`src/rtl/eprom_arb_pkg.sv`:
```
// Shared types and constants for the two-port EPROM controller arbiter.
package eprom_arb_pkg;

    typedef enum logic [1:0] {
        IDLE  = 2'd0,
        ISSUE = 2'd1,
        WAIT  = 2'd2
    } arb_state_t;

    localparam logic PORT_A = 1'b0;
    localparam logic PORT_B = 1'b1;

    localparam logic OP_WR = 1'b0;
    localparam logic OP_RD = 1'b1;

endpackage

```
`src/rtl/eprom_arbiter_if.sv`:
```
// Requester A/B command ports plus the eprom_controller command port, bundled.
interface eprom_arbiter_if;
    logic        a_wr, a_rd, a_margin;
    logic [31:0] a_data_in;
    logic        a_ack, a_wr_done, a_rd_done, a_err;
    logic [31:0] a_data_out;

    logic        b_wr, b_rd, b_margin;
    logic [31:0] b_data_in;
    logic        b_ack, b_wr_done, b_rd_done, b_err;
    logic [31:0] b_data_out;

    logic        ctl_wr, ctl_rd, ctl_margin;
    logic [31:0] ctl_data_in;
    logic        ctl_ack, ctl_wr_done, ctl_rd_done;
    logic [31:0] ctl_data_out;

    logic        busy;

    // Valid/ready contract: a request level (x_wr/x_rd) is held until x_ack;
    // ctl_wr/ctl_rd are held until ctl_ack; every *_done, *_ack and x_err is a
    // single-cycle pulse, and x_data_out is valid with x_rd_done and held.
    modport slave (
        input  a_wr, a_rd, a_margin, a_data_in,
        output a_ack, a_wr_done, a_rd_done, a_err, a_data_out,
        input  b_wr, b_rd, b_margin, b_data_in,
        output b_ack, b_wr_done, b_rd_done, b_err, b_data_out,
        output ctl_wr, ctl_rd, ctl_margin, ctl_data_in,
        input  ctl_ack, ctl_wr_done, ctl_rd_done, ctl_data_out,
        output busy
    );

    modport master (
        output a_wr, a_rd, a_margin, a_data_in,
        input  a_ack, a_wr_done, a_rd_done, a_err, a_data_out,
        output b_wr, b_rd, b_margin, b_data_in,
        input  b_ack, b_wr_done, b_rd_done, b_err, b_data_out,
        input  ctl_wr, ctl_rd, ctl_margin, ctl_data_in,
        output ctl_ack, ctl_wr_done, ctl_rd_done, ctl_data_out,
        input  busy
    );
endinterface

```
`src/rtl/eprom_arbiter_rr_arb2.sv`:
```
// Two-request round-robin: combinational grant, registered last-served port.
module rr_arb2
    import eprom_arb_pkg::*;
(
    input  logic clk,
    input  logic rst,
    input  logic i_req_a,
    input  logic i_req_b,
    input  logic i_update,
    input  logic i_upd_port,
    output logic o_any,
    output logic o_gnt
);
    logic r_rr_last;

    // Reset to B so that A wins the very first tie.
    always_ff @(posedge clk or posedge rst) begin
        if (rst)
            r_rr_last <= PORT_B;
        else if (i_update)
            r_rr_last <= i_upd_port;
    end

    always_comb begin
        o_any = i_req_a | i_req_b;
        o_gnt = PORT_B;
        if (i_req_a && i_req_b)
            o_gnt = ~r_rr_last;
        else if (i_req_a)
            o_gnt = PORT_A;
    end
endmodule

```
`src/rtl/eprom_arbiter.sv`:
```
// Shares one eprom_controller between an auto-loader (A) and the I2C FSM (B):
// round-robin grant, one transaction in flight, watchdog abort.
module eprom_arbiter
    import eprom_arb_pkg::*;
#(
    parameter int TIMEOUT_CYCLES = 4096,
    parameter int TO_W           = 13
) (
    input  logic           clk,
    input  logic           rst,
    eprom_arbiter_if.slave bus,
    output arb_state_t     o_dbg_state
);
    localparam logic [TO_W-1:0] TO_LIMIT = TO_W'(TIMEOUT_CYCLES - 1);

    arb_state_t      r_state, w_next_state;
    logic            r_gnt, r_op, r_margin;
    logic [31:0]     r_data;
    logic [TO_W-1:0] r_cnt;
    logic            r_mask_a, r_mask_b;
    logic            r_a_ack, r_a_wr_done, r_a_rd_done, r_a_err;
    logic            r_b_ack, r_b_wr_done, r_b_rd_done, r_b_err;
    logic [31:0]     r_a_data_out, r_b_data_out;

    logic            w_raw_a, w_raw_b, w_req_a, w_req_b, w_any, w_gnt;
    logic            w_sel_wr, w_sel_margin;
    logic [31:0]     w_sel_data;
    logic            w_done_match, w_ack_evt, w_done_evt, w_to_evt, w_cnt_exp;
    logic            w_ctl_wr, w_ctl_rd, w_ctl_margin, w_busy;
    logic [31:0]     w_ctl_data;

    assign w_raw_a = bus.a_wr | bus.a_rd;
    assign w_raw_b = bus.b_wr | bus.b_rd;
    // A port that was just acked stays masked until it drops its request.
    assign w_req_a = w_raw_a & ~r_mask_a;
    assign w_req_b = w_raw_b & ~r_mask_b;

    rr_arb2 u_rr (
        .clk        (clk),
        .rst        (rst),
        .i_req_a    (w_req_a),
        .i_req_b    (w_req_b),
        .i_update   (w_ack_evt | w_to_evt),
        .i_upd_port (r_gnt),
        .o_any      (w_any),
        .o_gnt      (w_gnt)
    );

    assign w_sel_wr     = (w_gnt == PORT_A) ? bus.a_wr      : bus.b_wr;
    assign w_sel_data   = (w_gnt == PORT_A) ? bus.a_data_in : bus.b_data_in;
    assign w_sel_margin = (w_gnt == PORT_A) ? bus.a_margin  : bus.b_margin;

    assign w_cnt_exp    = (r_cnt >= TO_LIMIT);
    assign w_done_match = (r_op == OP_WR) ? bus.ctl_wr_done : bus.ctl_rd_done;
    assign w_ack_evt    = (r_state == ISSUE) && bus.ctl_ack;
    assign w_done_evt   = (r_state == WAIT) && w_done_match;
    assign w_to_evt     = w_cnt_exp && (((r_state == ISSUE) && !bus.ctl_ack) ||
                                        ((r_state == WAIT) && !w_done_match));

    always_ff @(posedge clk or posedge rst) begin
        if (rst)
            r_state <= IDLE;
        else
            r_state <= w_next_state;
    end

    always_comb begin
        w_next_state = r_state;
        case (r_state)
            IDLE:    if (w_any) w_next_state = ISSUE;
            ISSUE:   if (w_ack_evt) w_next_state = WAIT;
                     else if (w_to_evt) w_next_state = IDLE;
            WAIT:    if (w_done_evt || w_to_evt) w_next_state = IDLE;
            default: w_next_state = IDLE;
        endcase
    end

    always_comb begin
        w_ctl_wr     = (r_state == ISSUE) && (r_op == OP_WR);
        w_ctl_rd     = (r_state == ISSUE) && (r_op == OP_RD);
        w_ctl_margin = (r_state == ISSUE) && r_margin;
        w_ctl_data   = (r_state == ISSUE) ? r_data : '0;
        w_busy       = (r_state != IDLE);
    end

    always_ff @(posedge clk or posedge rst) begin
        if (rst) begin
            r_gnt        <= PORT_A;
            r_op         <= OP_WR;
            r_data       <= '0;
            r_margin     <= 1'b0;
            r_cnt        <= '0;
            r_mask_a     <= 1'b0;
            r_mask_b     <= 1'b0;
            r_a_ack      <= 1'b0;
            r_a_wr_done  <= 1'b0;
            r_a_rd_done  <= 1'b0;
            r_a_err      <= 1'b0;
            r_b_ack      <= 1'b0;
            r_b_wr_done  <= 1'b0;
            r_b_rd_done  <= 1'b0;
            r_b_err      <= 1'b0;
            r_a_data_out <= '0;
            r_b_data_out <= '0;
        end else begin
            if (r_state == IDLE && w_any) begin
                r_gnt    <= w_gnt;
                r_op     <= w_sel_wr ? OP_WR : OP_RD;
                r_data   <= w_sel_data;
                r_margin <= w_sel_margin;
            end
            // Held at zero while idle, so it starts from zero on entry to ISSUE.
            if (r_state == IDLE)
                r_cnt <= '0;
            else
                r_cnt <= r_cnt + 1'b1;

            if (w_ack_evt && r_gnt == PORT_A) r_mask_a <= 1'b1;
            else if (!w_raw_a)                r_mask_a <= 1'b0;
            if (w_ack_evt && r_gnt == PORT_B) r_mask_b <= 1'b1;
            else if (!w_raw_b)                r_mask_b <= 1'b0;

            r_a_ack     <= w_ack_evt && (r_gnt == PORT_A);
            r_b_ack     <= w_ack_evt && (r_gnt == PORT_B);
            r_a_wr_done <= w_done_evt && (r_gnt == PORT_A) && (r_op == OP_WR);
            r_b_wr_done <= w_done_evt && (r_gnt == PORT_B) && (r_op == OP_WR);
            r_a_rd_done <= w_done_evt && (r_gnt == PORT_A) && (r_op == OP_RD);
            r_b_rd_done <= w_done_evt && (r_gnt == PORT_B) && (r_op == OP_RD);
            r_a_err     <= w_to_evt && (r_gnt == PORT_A);
            r_b_err     <= w_to_evt && (r_gnt == PORT_B);

            if (w_done_evt && r_op == OP_RD && r_gnt == PORT_A) r_a_data_out <= bus.ctl_data_out;
            if (w_done_evt && r_op == OP_RD && r_gnt == PORT_B) r_b_data_out <= bus.ctl_data_out;
        end
    end

    assign bus.ctl_wr      = w_ctl_wr;
    assign bus.ctl_rd      = w_ctl_rd;
    assign bus.ctl_margin  = w_ctl_margin;
    assign bus.ctl_data_in = w_ctl_data;
    assign bus.busy        = w_busy;
    assign bus.a_ack       = r_a_ack;
    assign bus.a_wr_done   = r_a_wr_done;
    assign bus.a_rd_done   = r_a_rd_done;
    assign bus.a_err       = r_a_err;
    assign bus.a_data_out  = r_a_data_out;
    assign bus.b_ack       = r_b_ack;
    assign bus.b_wr_done   = r_b_wr_done;
    assign bus.b_rd_done   = r_b_rd_done;
    assign bus.b_err       = r_b_err;
    assign bus.b_data_out  = r_b_data_out;
    assign o_dbg_state     = r_state;
endmodule
```
`src/flat_wrapper.sv`:
```
// flat-port wrapper written by rule: the top's interface ports become plain ports
module eprom_arbiter_flat import eprom_arb_pkg::*;
#(
    parameter int TIMEOUT_CYCLES = 4096,
    parameter int TO_W           = 13
)
  (clk, rst, o_dbg_state, bus_a_wr, bus_a_rd, bus_a_margin, bus_a_data_in, bus_a_ack, bus_a_wr_done, bus_a_rd_done, bus_a_err, bus_a_data_out, bus_b_wr, bus_b_rd, bus_b_margin, bus_b_data_in, bus_b_ack, bus_b_wr_done, bus_b_rd_done, bus_b_err, bus_b_data_out, bus_ctl_wr, bus_ctl_rd, bus_ctl_margin, bus_ctl_data_in, bus_ctl_ack, bus_ctl_wr_done, bus_ctl_rd_done, bus_ctl_data_out, bus_busy);
  eprom_arbiter_if bus_i ();
  input  logic clk;
  input  logic rst;
  output arb_state_t o_dbg_state;
  input wire logic [$bits(bus_i.a_wr)-1:0] bus_a_wr;
  input wire logic [$bits(bus_i.a_rd)-1:0] bus_a_rd;
  input wire logic [$bits(bus_i.a_margin)-1:0] bus_a_margin;
  input wire logic [$bits(bus_i.a_data_in)-1:0] bus_a_data_in;
  output wire logic [$bits(bus_i.a_ack)-1:0] bus_a_ack;
  output wire logic [$bits(bus_i.a_wr_done)-1:0] bus_a_wr_done;
  output wire logic [$bits(bus_i.a_rd_done)-1:0] bus_a_rd_done;
  output wire logic [$bits(bus_i.a_err)-1:0] bus_a_err;
  output wire logic [$bits(bus_i.a_data_out)-1:0] bus_a_data_out;
  input wire logic [$bits(bus_i.b_wr)-1:0] bus_b_wr;
  input wire logic [$bits(bus_i.b_rd)-1:0] bus_b_rd;
  input wire logic [$bits(bus_i.b_margin)-1:0] bus_b_margin;
  input wire logic [$bits(bus_i.b_data_in)-1:0] bus_b_data_in;
  output wire logic [$bits(bus_i.b_ack)-1:0] bus_b_ack;
  output wire logic [$bits(bus_i.b_wr_done)-1:0] bus_b_wr_done;
  output wire logic [$bits(bus_i.b_rd_done)-1:0] bus_b_rd_done;
  output wire logic [$bits(bus_i.b_err)-1:0] bus_b_err;
  output wire logic [$bits(bus_i.b_data_out)-1:0] bus_b_data_out;
  output wire logic [$bits(bus_i.ctl_wr)-1:0] bus_ctl_wr;
  output wire logic [$bits(bus_i.ctl_rd)-1:0] bus_ctl_rd;
  output wire logic [$bits(bus_i.ctl_margin)-1:0] bus_ctl_margin;
  output wire logic [$bits(bus_i.ctl_data_in)-1:0] bus_ctl_data_in;
  input wire logic [$bits(bus_i.ctl_ack)-1:0] bus_ctl_ack;
  input wire logic [$bits(bus_i.ctl_wr_done)-1:0] bus_ctl_wr_done;
  input wire logic [$bits(bus_i.ctl_rd_done)-1:0] bus_ctl_rd_done;
  input wire logic [$bits(bus_i.ctl_data_out)-1:0] bus_ctl_data_out;
  output wire logic [$bits(bus_i.busy)-1:0] bus_busy;
  assign bus_i.a_wr = bus_a_wr;
  assign bus_i.a_rd = bus_a_rd;
  assign bus_i.a_margin = bus_a_margin;
  assign bus_i.a_data_in = bus_a_data_in;
  assign bus_a_ack = bus_i.a_ack;
  assign bus_a_wr_done = bus_i.a_wr_done;
  assign bus_a_rd_done = bus_i.a_rd_done;
  assign bus_a_err = bus_i.a_err;
  assign bus_a_data_out = bus_i.a_data_out;
  assign bus_i.b_wr = bus_b_wr;
  assign bus_i.b_rd = bus_b_rd;
  assign bus_i.b_margin = bus_b_margin;
  assign bus_i.b_data_in = bus_b_data_in;
  assign bus_b_ack = bus_i.b_ack;
  assign bus_b_wr_done = bus_i.b_wr_done;
  assign bus_b_rd_done = bus_i.b_rd_done;
  assign bus_b_err = bus_i.b_err;
  assign bus_b_data_out = bus_i.b_data_out;
  assign bus_ctl_wr = bus_i.ctl_wr;
  assign bus_ctl_rd = bus_i.ctl_rd;
  assign bus_ctl_margin = bus_i.ctl_margin;
  assign bus_ctl_data_in = bus_i.ctl_data_in;
  assign bus_i.ctl_ack = bus_ctl_ack;
  assign bus_i.ctl_wr_done = bus_ctl_wr_done;
  assign bus_i.ctl_rd_done = bus_ctl_rd_done;
  assign bus_i.ctl_data_out = bus_ctl_data_out;
  assign bus_busy = bus_i.busy;
  eprom_arbiter #(.TIMEOUT_CYCLES(TIMEOUT_CYCLES), .TO_W(TO_W)) u_core (.clk(clk), .rst(rst), .bus(bus_i), .o_dbg_state(o_dbg_state));
endmodule
```
`config.mk`:
```
export PLATFORM = asap7
export DESIGN_NAME = eprom_arbiter_flat
export DESIGN_NICKNAME = d
export VERILOG_FILES = /design/src/rtl/eprom_arb_pkg.sv /design/src/rtl/eprom_arbiter_if.sv /design/src/rtl/eprom_arbiter_rr_arb2.sv /design/src/rtl/eprom_arbiter.sv /design/src/flat_wrapper.sv
export SDC_FILE = /design/constraint.sdc
export NUM_CORES = 1
export LEC_CHECK = 0
export BUFFER_PORTS_ARGS = -buffer_cell BUFx2_ASAP7_75t_R
export CAP_MARGIN = 30
export CORE_MARGIN = 1
export CORE_UTILIZATION = 40
export CORNER = TC
export CTS_CLUSTER_SIZE = 14
export DETAILED_ROUTE_END_ITERATION = 7
export PLACE_DENSITY = 0.72
export SLEW_MARGIN = 30
export SYNTH_ARGS = -nofsm -noshare
export SYNTH_HDL_FRONTEND = slang
export SYNTH_SLANG_ARGS = --single-unit
```
`constraint.sdc`:
```
# times in ps, capacitances in fF
create_clock -name clk -period 1600 [get_ports clk]
set_input_delay 160 -clock clk [delete_from_list [all_inputs] [get_ports clk]]
set_output_delay 160 -clock clk [all_outputs]
set_load 10 [all_outputs]
```
# ---- Yosys cells after proc, flatten, opt, wreduce, memory -nomap -nowiden
# Index checks and enable logic that the tools add are counted.
dict set report op_classes {
  order_cmp 1
  bitwise_logic 11
  n_reduce_logical 30
  muxes 18
  eq_ne 7
  n_addsub 1
}
# op count
set op_table {}
lappend op_table {{32-bit 2-to-1 mux} 2}
lappend op_table {{1-bit logical AND} 23}
lappend op_table {{13-bit by 1-bit adder with 13-bit output, second input constant} 1}
lappend op_table {{13-bit by 12-bit >= comparator with 1-bit output, second input constant} 1}
lappend op_table {{13-bit 2-to-1 mux} 1}
lappend op_table {{1-bit 2-to-1 mux} 10}
lappend op_table {{2-bit 2-to-1 mux} 4}
lappend op_table {{2-bit inequality test, second input constant} 3}
lappend op_table {{2-bit one-hot mux with 3 select lines} 1}
lappend op_table {{1-bit inverter} 5}
lappend op_table {{1-bit bitwise OR} 4}
lappend op_table {{3-bit by 1-bit inequality test with 1-bit output, second input constant} 1}
lappend op_table {{3-bit AND reduction} 1}
lappend op_table {{1-bit bitwise AND} 2}
lappend op_table {{2-bit by 1-bit equality test with 1-bit output, second input constant} 1}
lappend op_table {{2-bit equality test, second input constant} 1}
lappend op_table {{1-bit logical NOT} 2}
lappend op_table {{2-bit logical NOT} 1}
lappend op_table {{1-bit logical OR} 2}
lappend op_table {{2-bit by 1-bit inequality test with 1-bit output, second input constant} 1}
lappend op_table {{2-bit nonzero test} 1}
dict set report totals {
  out_inout_bits 110
  word_cells 87
  register_bits 125
  inputBits 107
}

# ---- Longest topological paths before layout
# Gate-level depths: netlist of run 1.
dict set report depth {
  word_depth 8
  ltp_mapped 7
  mapped_depth_nobuf 5
}

# ---- Cells and area by module
# A second synthesis of run 1 with hierarchy kept.
dict set report hier_totals {
  hier_cells 615
  area_unflattened_um2 88.151
}
# mod instances cells_per_inst seq_area_each_um2 area_each_um2
set by_module_without_submodules {}
lappend by_module_without_submodules {eprom_arbiter 1 607 47.006 87.276}
lappend by_module_without_submodules {rr_arb2 1 8 0.379 0.875}

# ---- Least setup slack after synthesis of run 1
# No wires, ideal clock.
dict set report synth_timing {
  kind {flip-flop to output port}
  start {register u_core.r_state[0], in the netlist u_core.o_dbg_state[0]}
  end {output port bus_ctl_data_in[10]}
  arrival_time_ps 284.6
  required_ps 1440.0
  path_stages_with_launch 5
  n_path_buf 1
  path_slack_ps 1155.4
  cell_sequence {DFFASRHQNx1 > INVx1 > NAND2x1 > BUFx2 > NOR2x1}
}
dict set report synth_between {
  elab_chain_len 2
}
# element line_no
set synth_lines {}
lappend synth_lines {{start: declaration} eprom_arbiter.sv:16} ;# arb_state_t r_state, w_next_state;
lappend synth_lines {{start signal: assignment} eprom_arbiter.sv:64} ;# r_state <= w_next_state;
lappend synth_lines {{2-bit by 1-bit equality test with 1-bit output} eprom_arbiter.sv:82} ;# w_ctl_data = (r_state == ISSUE) ? r_data : '0;
lappend synth_lines {{32-bit 2-to-1 mux} eprom_arbiter.sv:82}
lappend synth_lines {{end: declaration} flat_wrapper.sv:33} ;# output wire logic [$bits(bus_i.ctl_data_in)-1:0] bus_ctl_data_in;
# Every way passes these cells.

# ---- Final worst setup path of run 1
dict set report layout_timing {
  start {register u_core.r_state[0], in the netlist u_core.o_dbg_state[0]}
  end {output port bus_ctl_data_in[21]}
}
# The elaborated chain is that of the path after synthesis.

==> impl_results.rst, run 1 <==
.. list-table::
   :header-rows: 1

   * - Metric
     - Value
   * - Crit start category
     - register
   * - Std cell rows
     - 54
   * - Pin count of the biggest net entering global routing
     - 72
   * - Count of antenna diodes in the layout
     - 0
   * - Total number of clock tree sinks
     - 125
   * - Number of hold-repair buffers added at the cts stage
     - 0
   * - Area occupied by multi-input gates
     - 34.5 sq um
   * - Hold Vio Cnt, Final
     - 0
   * - HPWL reported at the end of detailed placement
     - 1480 um
   * - M2 layer wirelength in the final routing
     - 739 um
   * - Number of H-tree levels
     - 4
   * - Post-synthesis cell type with the largest combined area
     - DFFASRHQNx1_ASAP7_75t_R
   * - Number of global-route vias before repair
     - 5901
   * - Number of cells produced by synthesis
     - 615
   * - Post-detailed-route count of antenna-violating nets
     - 0
   * - Synth Register Bits
     - 125
   * - Routability congestion estimate
     - 0.546
   * - CP max FO
     - 33
   * - Std-Cell Core Area
     - 216 sq um
   * - Chip width
     - 16.8 um
   * - Static leakage
     - 0.0877 uW
   * - Headroom to the max-slew limit
     - 0.424
   * - Crit share post-route
     - 0.328
   * - Final setup skew
     - 5.53 ps
   * - Total Routing Usage GR
     - 0.0826
   * - Portion of synthesized cell area occupied by the leading cell type
     - 0.538
   * - CTS-repair resized insts
     - 0
   * - Total M3 wirelength after detailed routing
     - 788 um
   * - Routed length per placed instance
     - 1.79 um
   * - Total of buffers placed on input and output ports
     - 216
   * - GRT Residual Overflow
     - 0
   * - Number of violations reported at the end of detailed-routing iteration 0
     - 129
   * - Maximum frequency from static timing analysis
     - 1.90 GHz
   * - Starting density of the core
     - 0.408
   * - Number of top-level design ports
     - 217
   * - Clock root cell
     - BUFx4_ASAP7_75t_R
   * - Setup WS post-layout
     - 1075 ps
   * - Cell depth of the worst flop-to-flop path
     - 6
   * - Endpoint arrival time on the critical path
     - 365 ps
   * - Mean instance size in the synthesized netlist
     - 0.143 sq um
   * - Final Instance Area
     - 118 sq um
   * - Endpoint type of the worst setup path
     - primary output
   * - Global-route wire length before repair
     - 3020 um
   * - Cell types with the largest area share after synthesis
     - DFFASRHQNx1_ASAP7_75t_R (54%), OA21x2_ASAP7_75t_R (12%), OR2x2_ASAP7_75t_R (7.2%)
   * - Cell Area, Placed
     - 112 sq um
   * - Full die area
     - 283 sq um
   * - TritonCTS clock tree
     - built
   * - Slew of the pin with the lowest slew margin
     - 184 ps
   * - Unrepaired setup endpoints after global routing
     - false
   * - Share of cells above drive strength 1
     - 0.499
   * - Via count
     - 6472
   * - Sink of the worst hold path
     - u_core.r_cnt[7]
   * - Critical path class
     - reg -> out
   * - Startpoint of the lowest-slack register-to-register path
     - u_core.o_dbg_state[1]
   * - M4 WL post-DR
     - 313 um
   * - Remaining design rule violation count
     - 0
   * - Post-route insts no fill
     - 1078
   * - Setup Buffers After CTS
     - 0
   * - Setup slack, reg-to-reg
     - 1241 ps
   * - Critical Path RT
     - 1440 ps
   * - Register area
     - 47.4 sq um
   * - Clock buffer count from CTS
     - 17
   * - Max Slew Vio Count
     - 0
   * - Final routed wirelength across all metal layers
     - 1930 um
   * - Hold Path Cell Cnt
     - 2
   * - Number of fill cells
     - 1134
   * - Reg clk slew, reported paths
     - 15 ps
   * - Worst Hold Class
     - reg -> reg
   * - Die height
     - 16.8 um
   * - Hold wc startpoint
     - u_core.r_cnt[7]
   * - Layout area overhead
     - 34.5%
   * - Seq/Total Area, Yosys
     - 0.538
   * - Period minus WS final
     - 525 ps
   * - Combined area of all synthesized cells
     - 88.0 sq um
   * - Nets@finish
     - 1064
   * - Status
     - finished clean
   * - Reg2reg end
     - u_core.r_data[22]
   * - Clock insertion delay at the later pin of the skew report
     - 83 ps
   * - Placed Cells incl. Taps
     - 1042
   * - Final-report setup violation count
     - 0
   * - Detailed-router iteration count before antenna repair
     - 3
   * - Maximum Capacitance Violations
     - 0
   * - Maximum count of clock buffers along a single path
     - 2
   * - Setup TNS
     - 0 ps
   * - Placement Setup Slack
     - 1106 ps
   * - Pwr per Cell Area
     - 5440 nW/um^2
   * - Netlist cell types
     - 24
   * - Maximum vdd ir drop
     - 0.00159 V
   * - Count of yosys warnings during synthesis
     - 1
   * - Mean number of vias per cell
     - 6.00
## cells in the mapped netlist
library cell             instances
INVx1_ASAP7_75t_R               86
OR3x2_ASAP7_75t_R                1
TIEHIx1_ASAP7_75t_R              1
NOR2x1_ASAP7_75t_R              35
OA211x2_ASAP7_75t_R              1
OAI21x1_ASAP7_75t_R              3
AOI211x1_ASAP7_75t_R             1
OR4x1_ASAP7_75t_R                3
OR4x2_ASAP7_75t_R                1
OA21x2_ASAP7_75t_R             100
XOR2x2_ASAP7_75t_R               2
AO21x1_ASAP7_75t_R              38
INVx2_ASAP7_75t_R                1
OR2x2_ASAP7_75t_R               72
BUFx2_ASAP7_75t_R               31
AND3x1_ASAP7_75t_R              15
OR3x1_ASAP7_75t_R                7
AO32x1_ASAP7_75t_R               1
NAND2x1_ASAP7_75t_R             46
DFFASRHQNx1_ASAP7_75t_R        125
BUFx3_ASAP7_75t_R                1
AOI22x1_ASAP7_75t_R              1
AOI21x1_ASAP7_75t_R              3
AND2x2_ASAP7_75t_R              40
## per-layer routing
metal  vias up  GRT usage  part of all wire
M7           -          0                 0
M6           0          0                 0
M5           0     0.0306             0.045
M4          97     0.0471              0.16
M3         488      0.135              0.41
M2        3408      0.201              0.38
M1        2479          -                 -
## critical path: stages (launching register included)
cell                     delay (ps)
DFFASRHQNx1_ASAP7_75t_R          77
INVx1_ASAP7_75t_R                32
NAND2x1_ASAP7_75t_R              18
BUFx3_ASAP7_75t_R                63
NOR2x1_ASAP7_75t_R               27
BUFx2_ASAP7_75t_R                42
## flip-flops by register name, indices dropped and copies added (netlist names), 2 cells and up
| signal | count |
|---|---|
| u_core.bus.a_data_out | 32 |
| u_core.bus.b_data_out | 32 |
| u_core.o_dbg_state | 2 |
| u_core.r_cnt | 13 |
| u_core.r_data | 32 |
## stage by stage
| step | hold WS (ps) | util | power [uW] |
|---|---|---|---|
| 2_1_floorplan | 68.1 | - | 475 |
| 3_3_place_gp | 70.7 | 0.511 | 538 |
| 3_5_place_dp | 71.1 | 0.518 | 544 |
| 4_1_cts | 70.7 | 0.544 | 643 |
| 5_1_grt | 72.5 | 0.549 | 665 |
| 6_report | 70.7 | 0.549 | 645 |
## how the worst max path moves through the flow
stage,startpoint,end,slack (ps),depth (start not counted)
3_5_place_dp,bus_ctl_rd_done,u_core.bus.b_data_out[9],1106,5
3_3_place_gp,bus_ctl_rd_done,u_core.bus.b_data_out[16],1050,5
4_1_cts,u_core.o_dbg_state[0],bus_ctl_data_in[21],1074,5
2_1_floorplan,rst,u_core.u_rr.r_rr_last,964,1
6_report,u_core.o_dbg_state[0],bus_ctl_data_in[21],1075,5
5_1_grt,u_core.o_dbg_state[0],bus_ctl_data_in[21],1053,5
## cell usage in the layout (no fill, tap or decap), drive strengths merged
cell type | Yosys | routed
AND2 | 40 | 40
AND3 | 15 | 15
AO21 | 38 | 38
AO32 | 1 | 1
AOI21 | 3 | 3
AOI211 | 1 | 1
AOI22 | 1 | 1
BUF | 32 | 251
CKINVDC | 0 | 2
DFFASRHQN | 125 | 125
INV | 87 | 97
NAND2 | 46 | 46
NOR2 | 35 | 35
OA21 | 100 | 100
OA211 | 1 | 1
OAI21 | 3 | 3
OR2 | 72 | 72
OR3 | 8 | 8
OR4 | 4 | 4
TIEHI | 1 | 125
XOR2 | 2 | 2
## final cells by class
type	instances	area share
Tap cell	108	0.0266
Tie cell	125	0.0462
Clock buffer	20	0.0334
Inverter	87	0.0326
Clock inverter	12	0.0140
Sequential cell	125	0.400
Timing Repair Buffer	231	0.156
Multi-Input combinational cell	370	0.291
## where the power goes
part / switching (uW) / internal [uW] / total, uW
Sequential: 23.2 / 147 / 170
Combinational: 248 / 128 / 376
Clock: 43.2 / 55.5 / 98.7
Total: 314 / 330 / 645
## kinds of logic (layout without fill, tap and decap cells)
| kind of cell | count (synthesis) | after routing | synth area share |
|---|---|---|---|
| XOR/XNOR | 2 | 2 | 0.00364 |
| AO/OA/AOI/OAI | 148 | 148 | 0.168 |
| AND/OR/NAND/NOR | 220 | 220 | 0.220 |
| flip-flops | 125 | 125 | 0.538 |
| buffers and inverters | 119 | 350 | 0.0701 |
| other | 1 | 125 | 0.000497 |
No activity file was read; power rests on OpenSTA's default activity.
==> run 2, diff against run 1 <==
==> constraint.sdc (replaced) <==
# times in ps, capacitances in fF
create_clock -name clk -period 510 [get_ports clk]
set_input_delay 51 -clock clk [delete_from_list [all_inputs] [get_ports clk]]
set_output_delay 51 -clock clk [all_outputs]
set_load 10 [all_outputs]
==> run 2 against run 1 <==
  * Via count increased by 3.3%
  * Cell area decreased by 0.59%
  * Non-clock buffer count increased by 4
  * Final cell count increased by 0.37%
  * Combinational power increased to 3.1 times the previous value
  * Register-to-register slack got worse by 1100 ps
  * Flip-flop and latch count unchanged
  * Die area unchanged
  * Clock skew decreased by 0.42 ps
  * Total power increased to 3.1 times the previous value
==> impl_results.rst, run 2 (synthesis gave the netlist of run 1 again) <==
.. list-table::
   :header-rows: 1

   * - Metric
     - Value
   * - Area occupied by multi-input gates
     - 34.5 sq um
   * - Chip width
     - 16.8 um
   * - Most frequent cells in the layout
     - BUFx2_ASAP7_75t_R (222), DFFASRHQNx1_ASAP7_75t_R (125), TIEHIx1_ASAP7_75t_R (125), OA21x2_ASAP7_75t_R (100), INVx1_ASAP7_75t_R (85)
   * - Switching pwr
     - 985 uW
   * - Remaining design rule violation count
     - 0
   * - Pin count of the biggest net entering global routing
     - 69
   * - Maximum vdd ir drop
     - 0.00483 V
   * - Hold Vio Cnt, Final
     - 0
   * - Post-route insts no fill
     - 1082
   * - Number of hold-repair buffers added at the cts stage
     - 1
   * - Std cell rows
     - 54
   * - Crit start category
     - register
   * - Total M3 wirelength after detailed routing
     - 819 um
   * - Final Instance Area
     - 118 sq um
   * - Nets@finish
     - 1068
   * - Pint
     - 1000 uW
   * - Slowest library cell on the worst path
     - DFFASRHQNx1_ASAP7_75t_R
   * - Portion of total power attributed to sequential cells
     - 0.268
   * - Setup TNS
     - 0 ps
   * - Routed length per placed instance
     - 1.81 um
   * - Worst path max stage delay
     - 74 ps
   * - Startpoint of the lowest-slack register-to-register path
     - u_core.o_dbg_state[1]
   * - Share of cells above drive strength 1
     - 0.500
   * - CP Launch Point
     - u_core.o_dbg_state[0]
   * - Endpoint arrival time on the critical path
     - 360 ps
   * - Clock buffer count from CTS
     - 17
   * - Total of buffers placed on input and output ports
     - 216
   * - Global-route wire length before repair
     - 3070 um
   * - Final-report setup violation count
     - 0
   * - Number of fill cells
     - 1149
   * - Status
     - finished clean
   * - Number of top-level design ports
     - 217
   * - Total Routing Usage GR
     - 0.0844
   * - Critical Path RT
     - 459 ps
   * - Maximum count of clock buffers along a single path
     - 2
   * - Worst Hold Class
     - in -> reg
   * - Clock insertion delay at the later pin of the skew report
     - 83 ps
   * - Cell chain of the critical path
     - INVx1 > NAND2x1 > BUFx3 > NOR2x1 > BUFx2
   * - Detailed-router iteration count before antenna repair
     - 4
   * - HPWL reported at the end of detailed placement
     - 1460 um
   * - Critical path class
     - reg -> out
   * - Placed Cells incl. Taps
     - 1043
   * - CTS-repair resized insts
     - 0
   * - Final core occ
     - 0.546
   * - Pwr per Cell Area
     - 16900 nW/um^2
   * - GRT Residual Overflow
     - 0
   * - Cell Area, Placed
     - 111 sq um
   * - Headroom to the max-slew limit
     - 0.528
   * - Mean number of vias per cell
     - 6.18
   * - Clock group share of total power
     - 0.146
   * - Crit share post-route
     - 0.807
   * - Max Slew Vio Count
     - 0
   * - Std-Cell Core Area
     - 216 sq um
   * - Reg clk slew, reported paths
     - 15 ps
   * - Setup Buffers After CTS
     - 0
   * - Critical path buffer and inverter count
     - 3
   * - Die height
     - 16.8 um
   * - CP max FO
     - 33
   * - M4 WL post-DR
     - 300 um
   * - CP delay by family, top
     - buffers and inverters
   * - Full die area
     - 283 sq um
   * - Cell depth of the worst flop-to-flop path
     - 4
   * - M2 layer wirelength in the final routing
     - 760 um
   * - Endpoint type of the worst setup path
     - primary output
   * - Register area
     - 47.4 sq um
   * - Clock root cell
     - BUFx4_ASAP7_75t_R
   * - Unrepaired setup endpoints after global routing
     - false
   * - Worst setup path end
     - bus_ctl_data_in[24]
   * - Maximum Capacitance Violations
     - 0
   * - Starting density of the core
     - 0.408
   * - Number of H-tree levels
     - 4
   * - Maximum frequency from static timing analysis
     - 2.43 GHz
   * - Via count
     - 6685
   * - TritonCTS clock tree
     - built
   * - Number of cells on the critical path
     - 5
   * - Layout area overhead
     - 33.7%
   * - Most common cell after layout, fill and taps aside
     - BUFx2_ASAP7_75t_R
   * - Number of global-route vias before repair
     - 6075
   * - Comb pwr share
     - 0.586
   * - Static leakage
     - 0.0856 uW
   * - Switching share of power
     - 0.495
   * - Final setup skew
     - 5.11 ps
   * - Setup slack, reg-to-reg
     - 155 ps
   * - Routability congestion estimate
     - 0.548
   * - Count of antenna diodes in the layout
     - 0
   * - Period minus WS final
     - 411 ps
   * - Slew of the pin with the lowest slew margin
     - 151 ps
   * - Total number of clock tree sinks
     - 125
   * - Post-detailed-route count of antenna-violating nets
     - 0
   * - Final routed wirelength across all metal layers
     - 1960 um
   * - Number of violations reported at the end of detailed-routing iteration 0
     - 169
   * - Reg2reg end
     - u_core.r_data[22]
-- run 2: changes by cell type in the layout (fill, tap and decap cells not counted) --
cell                 previous run  this run
BUFx16f_ASAP7_75t_R             4         2
INVx3_ASAP7_75t_R               2         3
BUFx10_ASAP7_75t_R             18        16
BUFx6f_ASAP7_75t_R              8         6
BUFx8_ASAP7_75t_R               1         0
INVx1_ASAP7_75t_R              84        85
INVx2_ASAP7_75t_R               2         1
INVx4_ASAP7_75t_R               3         6
BUFx2_ASAP7_75t_R             216       222
BUFx3_ASAP7_75t_R               3         6
INVx5_ASAP7_75t_R               3         1
-- run 2: worst min-delay path by stage --
| stage | start | to | slack (ps) | depth (start not counted) |
|---|---|---|---|---|
| 6_report | bus_a_wr | u_core.r_op | 6 | 3 |
| 5_1_grt | bus_ctl_data_out[15] | u_core.bus.a_data_out[15] | 1 | 3 |
| 4_1_cts | bus_a_wr | u_core.r_op | 3 | 3 |
| 3_5_place_dp | u_core.r_cnt[7] | u_core.r_cnt[7] | 70 | 2 |
| 3_3_place_gp | u_core.r_cnt[7] | u_core.r_cnt[7] | 70 | 2 |
| 2_1_floorplan | bus_ctl_ack | u_core.o_dbg_state[1] | 57 | 1 |
-- run 2: layout make-up --
class / instances / share of cell area
clock inverter: 14 / 0.0152
multi-input combinational: 370 / 0.293
clock buffer: 18 / 0.0292
sequential: 125 / 0.403
tap: 108 / 0.0268
tie: 125 / 0.0465
inverter: 87 / 0.0327
timing repair buffer: 235 / 0.154
-- run 2: per-layer routing --
metal / up-vias / GRT usage / part of all wire
M7: - / 0 / 0
M6: 0 / 0 / 0
M5: 0 / 0.0274 / 0.041
M4: 94 / 0.0442 / 0.15
M3: 494 / 0.145 / 0.42
M2: 3610 / 0.204 / 0.39
M1: 2487 / - / -
-- run 2: power by group through the flow --
stage | registers, uW | clock network [uW] | logic [uW]
after floorplan | 527 | 0 | 963
after global placement | 539 | 0 | 1150
after detailed placement | 539 | 0 | 1170
after CTS | 534 | 295 | 1170
after global routing | 540 | 304 | 1200
final | 533 | 290 | 1160
-- run 2: metrics by stage --
step | total power (uW) | hold WS [ps] | setup WS [ps]
floorplan | 1490 | 57.3 | 174
global placement | 1690 | 70.0 | 169
detailed placement | 1700 | 70.0 | 164
CTS | 2000 | 3.10 | 99.3
global route | 2050 | 1.07 | 84.2
finish | 1990 | 5.61 | 98.7
-- run 2: tightest hold or removal path: cells and delay by family --
| kind | cells | cell delay, ps |
|---|---|---|
| AO/OA/AOI/OAI | 2 | 34 |
| buffers and inverters | 1 | 17 |
==> run 3, diff against run 2 <==
--- a/config.mk
+++ b/config.mk
@@ -5,6 +5,7 @@
 export SDC_FILE = /design/constraint.sdc
 export NUM_CORES = 1
 export LEC_CHECK = 0
+export ABC_AREA = 1
 export BUFFER_PORTS_ARGS = -buffer_cell BUFx2_ASAP7_75t_R
 export CAP_MARGIN = 30
 export CORE_MARGIN = 1
@@ -12,7 +13,7 @@
 export CORNER = TC
 export CTS_CLUSTER_SIZE = 14
 export DETAILED_ROUTE_END_ITERATION = 7
-export PLACE_DENSITY = 0.72
+export PLACE_DENSITY = 0.71
 export SLEW_MARGIN = 30
 export SYNTH_ARGS = -nofsm -noshare
 export SYNTH_HDL_FRONTEND = slang
==> constraint.sdc (replaced) <==
# times in ps, capacitances in fF
create_clock -name clk -period 420 [get_ports clk]
set_input_delay 42 -clock clk [delete_from_list [all_inputs] [get_ports clk]]
set_output_delay 42 -clock clk [all_outputs]
set_load 10 [all_outputs]
==> run 3 against run 2 <==
  * Global-route usage is 1.5 points higher
  * Worst setup slack got worse by 45 ps
  * Cell area up 12%
  * Wire length increased by 22%
  * First-iteration DRC count is 3.6% lower
  * Largest power group unchanged
  * Die area is 3.8% higher
  * Largest cell class unchanged
  * Sequential power increased by 11%
  * Combinational power grew 24%
  * Clock power rose by 24%
  * Non-clock buffer count rose by 171
  * Total power up 20%
==> impl_results.rst, run 3 <==
.. list-table::
   :header-rows: 1

   * - Metric
     - Value
   * - M2 layer wirelength in the final routing
     - 829 um
   * - Critical Path RT
     - 378 ps
   * - Total M3 wirelength after detailed routing
     - 1100 um
   * - Netlist cell types
     - 26
   * - Final setup skew
     - 5.18 ps
   * - Maximum count of clock buffers along a single path
     - 2
   * - Setup slack, reg-to-reg
     - 65 ps
   * - Routed length per placed instance
     - 1.87 um
   * - Reg clk slew, reported paths
     - 15 ps
   * - Remaining design rule violation count
     - 0
   * - Status
     - finished clean
   * - Startpoint of the lowest-slack register-to-register path
     - u_core.o_dbg_state[1]
   * - Dominant combinational cell family by area after synthesis
     - simple AND/OR/NAND/NOR gates
   * - Number of top-level design ports
     - 217
   * - Chip width
     - 17.2 um
   * - Number of H-tree levels
     - 4
   * - Mean instance size in the synthesized netlist
     - 0.141 sq um
   * - Post-synth top flop
     - DFFASRHQNx1_ASAP7_75t_R
   * - Post-detailed-route count of antenna-violating nets
     - 0
   * - Crit start category
     - register
   * - Combined area of all synthesized cells
     - 91.8 sq um
   * - Std-Cell Core Area
     - 225 sq um
   * - Routability congestion estimate
     - 0.557
   * - Detailed-router iteration count before antenna repair
     - 4
   * - Area share of fa/ha/maj cells after synthesis
     - 0
   * - Most common cell after layout, fill and taps aside
     - BUFx2_ASAP7_75t_R
   * - Die height
     - 17.2 um
   * - Count of yosys warnings during synthesis
     - 1
   * - Unrepaired setup endpoints after global routing
     - false
   * - Slew of the pin with the lowest slew margin
     - 138 ps
   * - Setup Buffers After CTS
     - 0
   * - Headroom to the max-slew limit
     - 0.569
   * - Period minus WS final
     - 366 ps
   * - Number of fill cells
     - 1145
   * - Xor and xnor area share after synthesis
     - 0
   * - Clock group share of total power
     - 0.151
   * - Nets@finish
     - 1263
   * - Cell types with the largest area share after synthesis
     - DFFASRHQNx1_ASAP7_75t_R (52%), AND3x1_ASAP7_75t_R (10%), AO21x1_ASAP7_75t_R (6.6%)
   * - Worst Hold Class
     - in -> async
   * - Crit share post-route
     - 0.872
   * - Cell depth of the worst flop-to-flop path
     - 7
   * - Total of buffers placed on input and output ports
     - 216
   * - M4 WL post-DR
     - 372 um
   * - Pint
     - 1160 uW
   * - CTS-repair resized insts
     - 0
   * - Most frequent cells in the layout
     - BUFx2_ASAP7_75t_R (393), DFFASRHQNx1_ASAP7_75t_R (125), TIEHIx1_ASAP7_75t_R (125), INVx1_ASAP7_75t_R (123), AND3x1_ASAP7_75t_R (110)
   * - Async S/R FF share, synth
     - 1.00
   * - Clock insertion delay at the later pin of the skew report
     - 83 ps
   * - Number of global-route vias before repair
     - 7594
   * - Maximum vdd ir drop
     - 0.00579 V
   * - Endpoint type of the worst setup path
     - primary output
   * - Count of antenna diodes in the layout
     - 0
   * - Portion of synthesized cell area occupied by the leading cell type
     - 0.516
   * - Clock buffer count from CTS
     - 17
   * - Switching share of power
     - 0.517
   * - Seq/Total Area, Yosys
     - 0.516
   * - Max Slew Vio Count
     - 0
   * - Share of cells above drive strength 1
     - 0.397
   * - Maximum frequency from static timing analysis
     - 2.73 GHz
   * - Final-report setup violation count
     - 0
   * - Pin count of the biggest net entering global routing
     - 65
   * - Via count
     - 8007
   * - Synthesized-area fraction occupied by and/or/nand/nor cells
     - 0.196
   * - Reg2reg end
     - u_core.r_data[10]
   * - Maximum Capacitance Violations
     - 0
   * - Setup TNS
     - 0 ps
   * - Number of hold-repair buffers added at the cts stage
     - 177
   * - Critical path class
     - reg -> out
   * - Portion of total power attributed to sequential cells
     - 0.248
   * - Std cell rows
     - 55
   * - Synth cell count leaders
     - DFFASRHQNx1_ASAP7_75t_R (125), INVx1_ASAP7_75t_R (124), AND3x1_ASAP7_75t_R (110)
   * - Starting density of the core
     - 0.409
   * - Number of cells produced by synthesis
     - 650
   * - Total number of clock tree sinks
     - 125
   * - Pwr per Cell Area
     - 18200 nW/um^2
   * - Mean number of vias per cell
     - 6.26
   * - CP max FO
     - 34
   * - Static leakage
     - 0.0923 uW
   * - Endpoint arrival time on the critical path
     - 324 ps
   * - Top-count cell post-synth
     - DFFASRHQNx1_ASAP7_75t_R
   * - Final routed wirelength across all metal layers
     - 2390 um
   * - Layout area overhead
     - 43.6%
   * - Hold Vio Cnt, Final
     - 0
   * - Full die area
     - 294 sq um
   * - Post-synthesis cell type with the largest combined area
     - DFFASRHQNx1_ASAP7_75t_R
   * - Overall power after layout
     - 2390 uW
   * - Clock root cell
     - BUFx4_ASAP7_75t_R
   * - Number of violations reported at the end of detailed-routing iteration 0
     - 163
   * - Global-route wire length before repair
     - 3820 um
   * - Comb pwr share
     - 0.601
   * - GRT Residual Overflow
     - 0
   * - HPWL reported at the end of detailed placement
     - 1570 um
   * - Total Routing Usage GR
     - 0.0991
   * - Post-synthesis compound-gate area fraction
     - 0.183
   * - Synth Register Bits
     - 125
   * - Switching pwr
     - 1240 uW
   * - TritonCTS clock tree
     - built
run 3: cell count changes in the layout (fill, tap and decap cells not counted), moves of 15 or more:
cell | previous run | this run
NAND2x1_ASAP7_75t_R | 46 | 15
OA21x2_ASAP7_75t_R | 100 | 4
AO21x1_ASAP7_75t_R | 37 | 69
INVx1_ASAP7_75t_R | 85 | 123
NOR2x1_ASAP7_75t_R | 35 | 50
AND2x2_ASAP7_75t_R | 40 | 5
OR2x2_ASAP7_75t_R | 72 | 0
BUFx2_ASAP7_75t_R | 222 | 393
OAI22x1_ASAP7_75t_R | 0 | 35
AND3x1_ASAP7_75t_R | 15 | 110
OAI21x1_ASAP7_75t_R | 3 | 40
run 3: layout make-up:
| cell class | count | area [sq um] | area share |
|---|---|---|---|
| Sequential cell | 125 | 47.4 | 0.359 |
| Multi-Input combinational cell | 349 | 34.8 | 0.264 |
| Timing Repair Buffer | 406 | 29.9 | 0.227 |
| Inverter | 132 | 5.96 | 0.0452 |
| Tie cell | 125 | 5.47 | 0.0415 |
| Clock buffer | 18 | 3.57 | 0.0271 |
| Tap cell | 110 | 3.21 | 0.0243 |
| Clock inverter | 14 | 1.57 | 0.0119 |
run 3: worst max path at each step:
stage / start / to / slack (ps) / cells after the start
3_5_place_dp: u_core.o_dbg_state[1] / u_core.r_data[10] / 96 / 6
2_1_floorplan: u_core.o_dbg_state[0] / bus_ctl_wr / 134 / 4
5_1_grt: u_core.o_dbg_state[1] / bus_ctl_data_in[26] / 44 / 3
3_3_place_gp: u_core.o_dbg_state[1] / u_core.r_data[22] / 99 / 6
6_report: u_core.o_dbg_state[1] / bus_ctl_data_in[26] / 54 / 3
4_1_cts: u_core.o_dbg_state[1] / bus_ctl_wr / 51 / 3
run 3: cells by family after synthesis:
| logic type | count (synthesis) |
|---|---|
| buffers and inverters | 175 |
| other | 1 |
| DFF | 125 |
| AOI/OAI and AO/OA | 153 |
| and+or+nand+nor | 196 |
run 3: critical path, cell delays in order (launching register included):
cell,delay (ps)
DFFASRHQNx1_ASAP7_75t_R,90
BUFx3_ASAP7_75t_R,64
AND3x1_ASAP7_75t_R,36
BUFx2_ASAP7_75t_R,39
run 3: per-layer routing:
metal  share of wire  GRT usage  vias up
M7                 0          0        -
M6                 0          0        0
M5             0.034     0.0271        0
M4              0.16     0.0522       99
M3              0.46      0.189      660
M2              0.35      0.221     4268
M1                 -          -     2980
run 3: metrics by stage:
stage	hold slack, ps	util	area, sq um	setup WS [ps]	cells
floorplan	45.0	-	97.3	134	774
global placement	57.7	0.507	114	98.6	1070
detailed placement	57.2	0.507	114	96.1	1070
CTS	6.84	0.587	132	51.0	1279
global route	4.08	0.587	132	43.9	1279
finish	7.27	0.587	132	53.7	1279
run 3: power by group through the flow:
stage	clock network, uW	registers, uW	logic [uW]
after global routing	376	600	1490
after CTS	364	593	1430
after detailed placement	0	599	1320
final	361	593	1440
after global placement	0	597	1310
after floorplan	0	586	1120
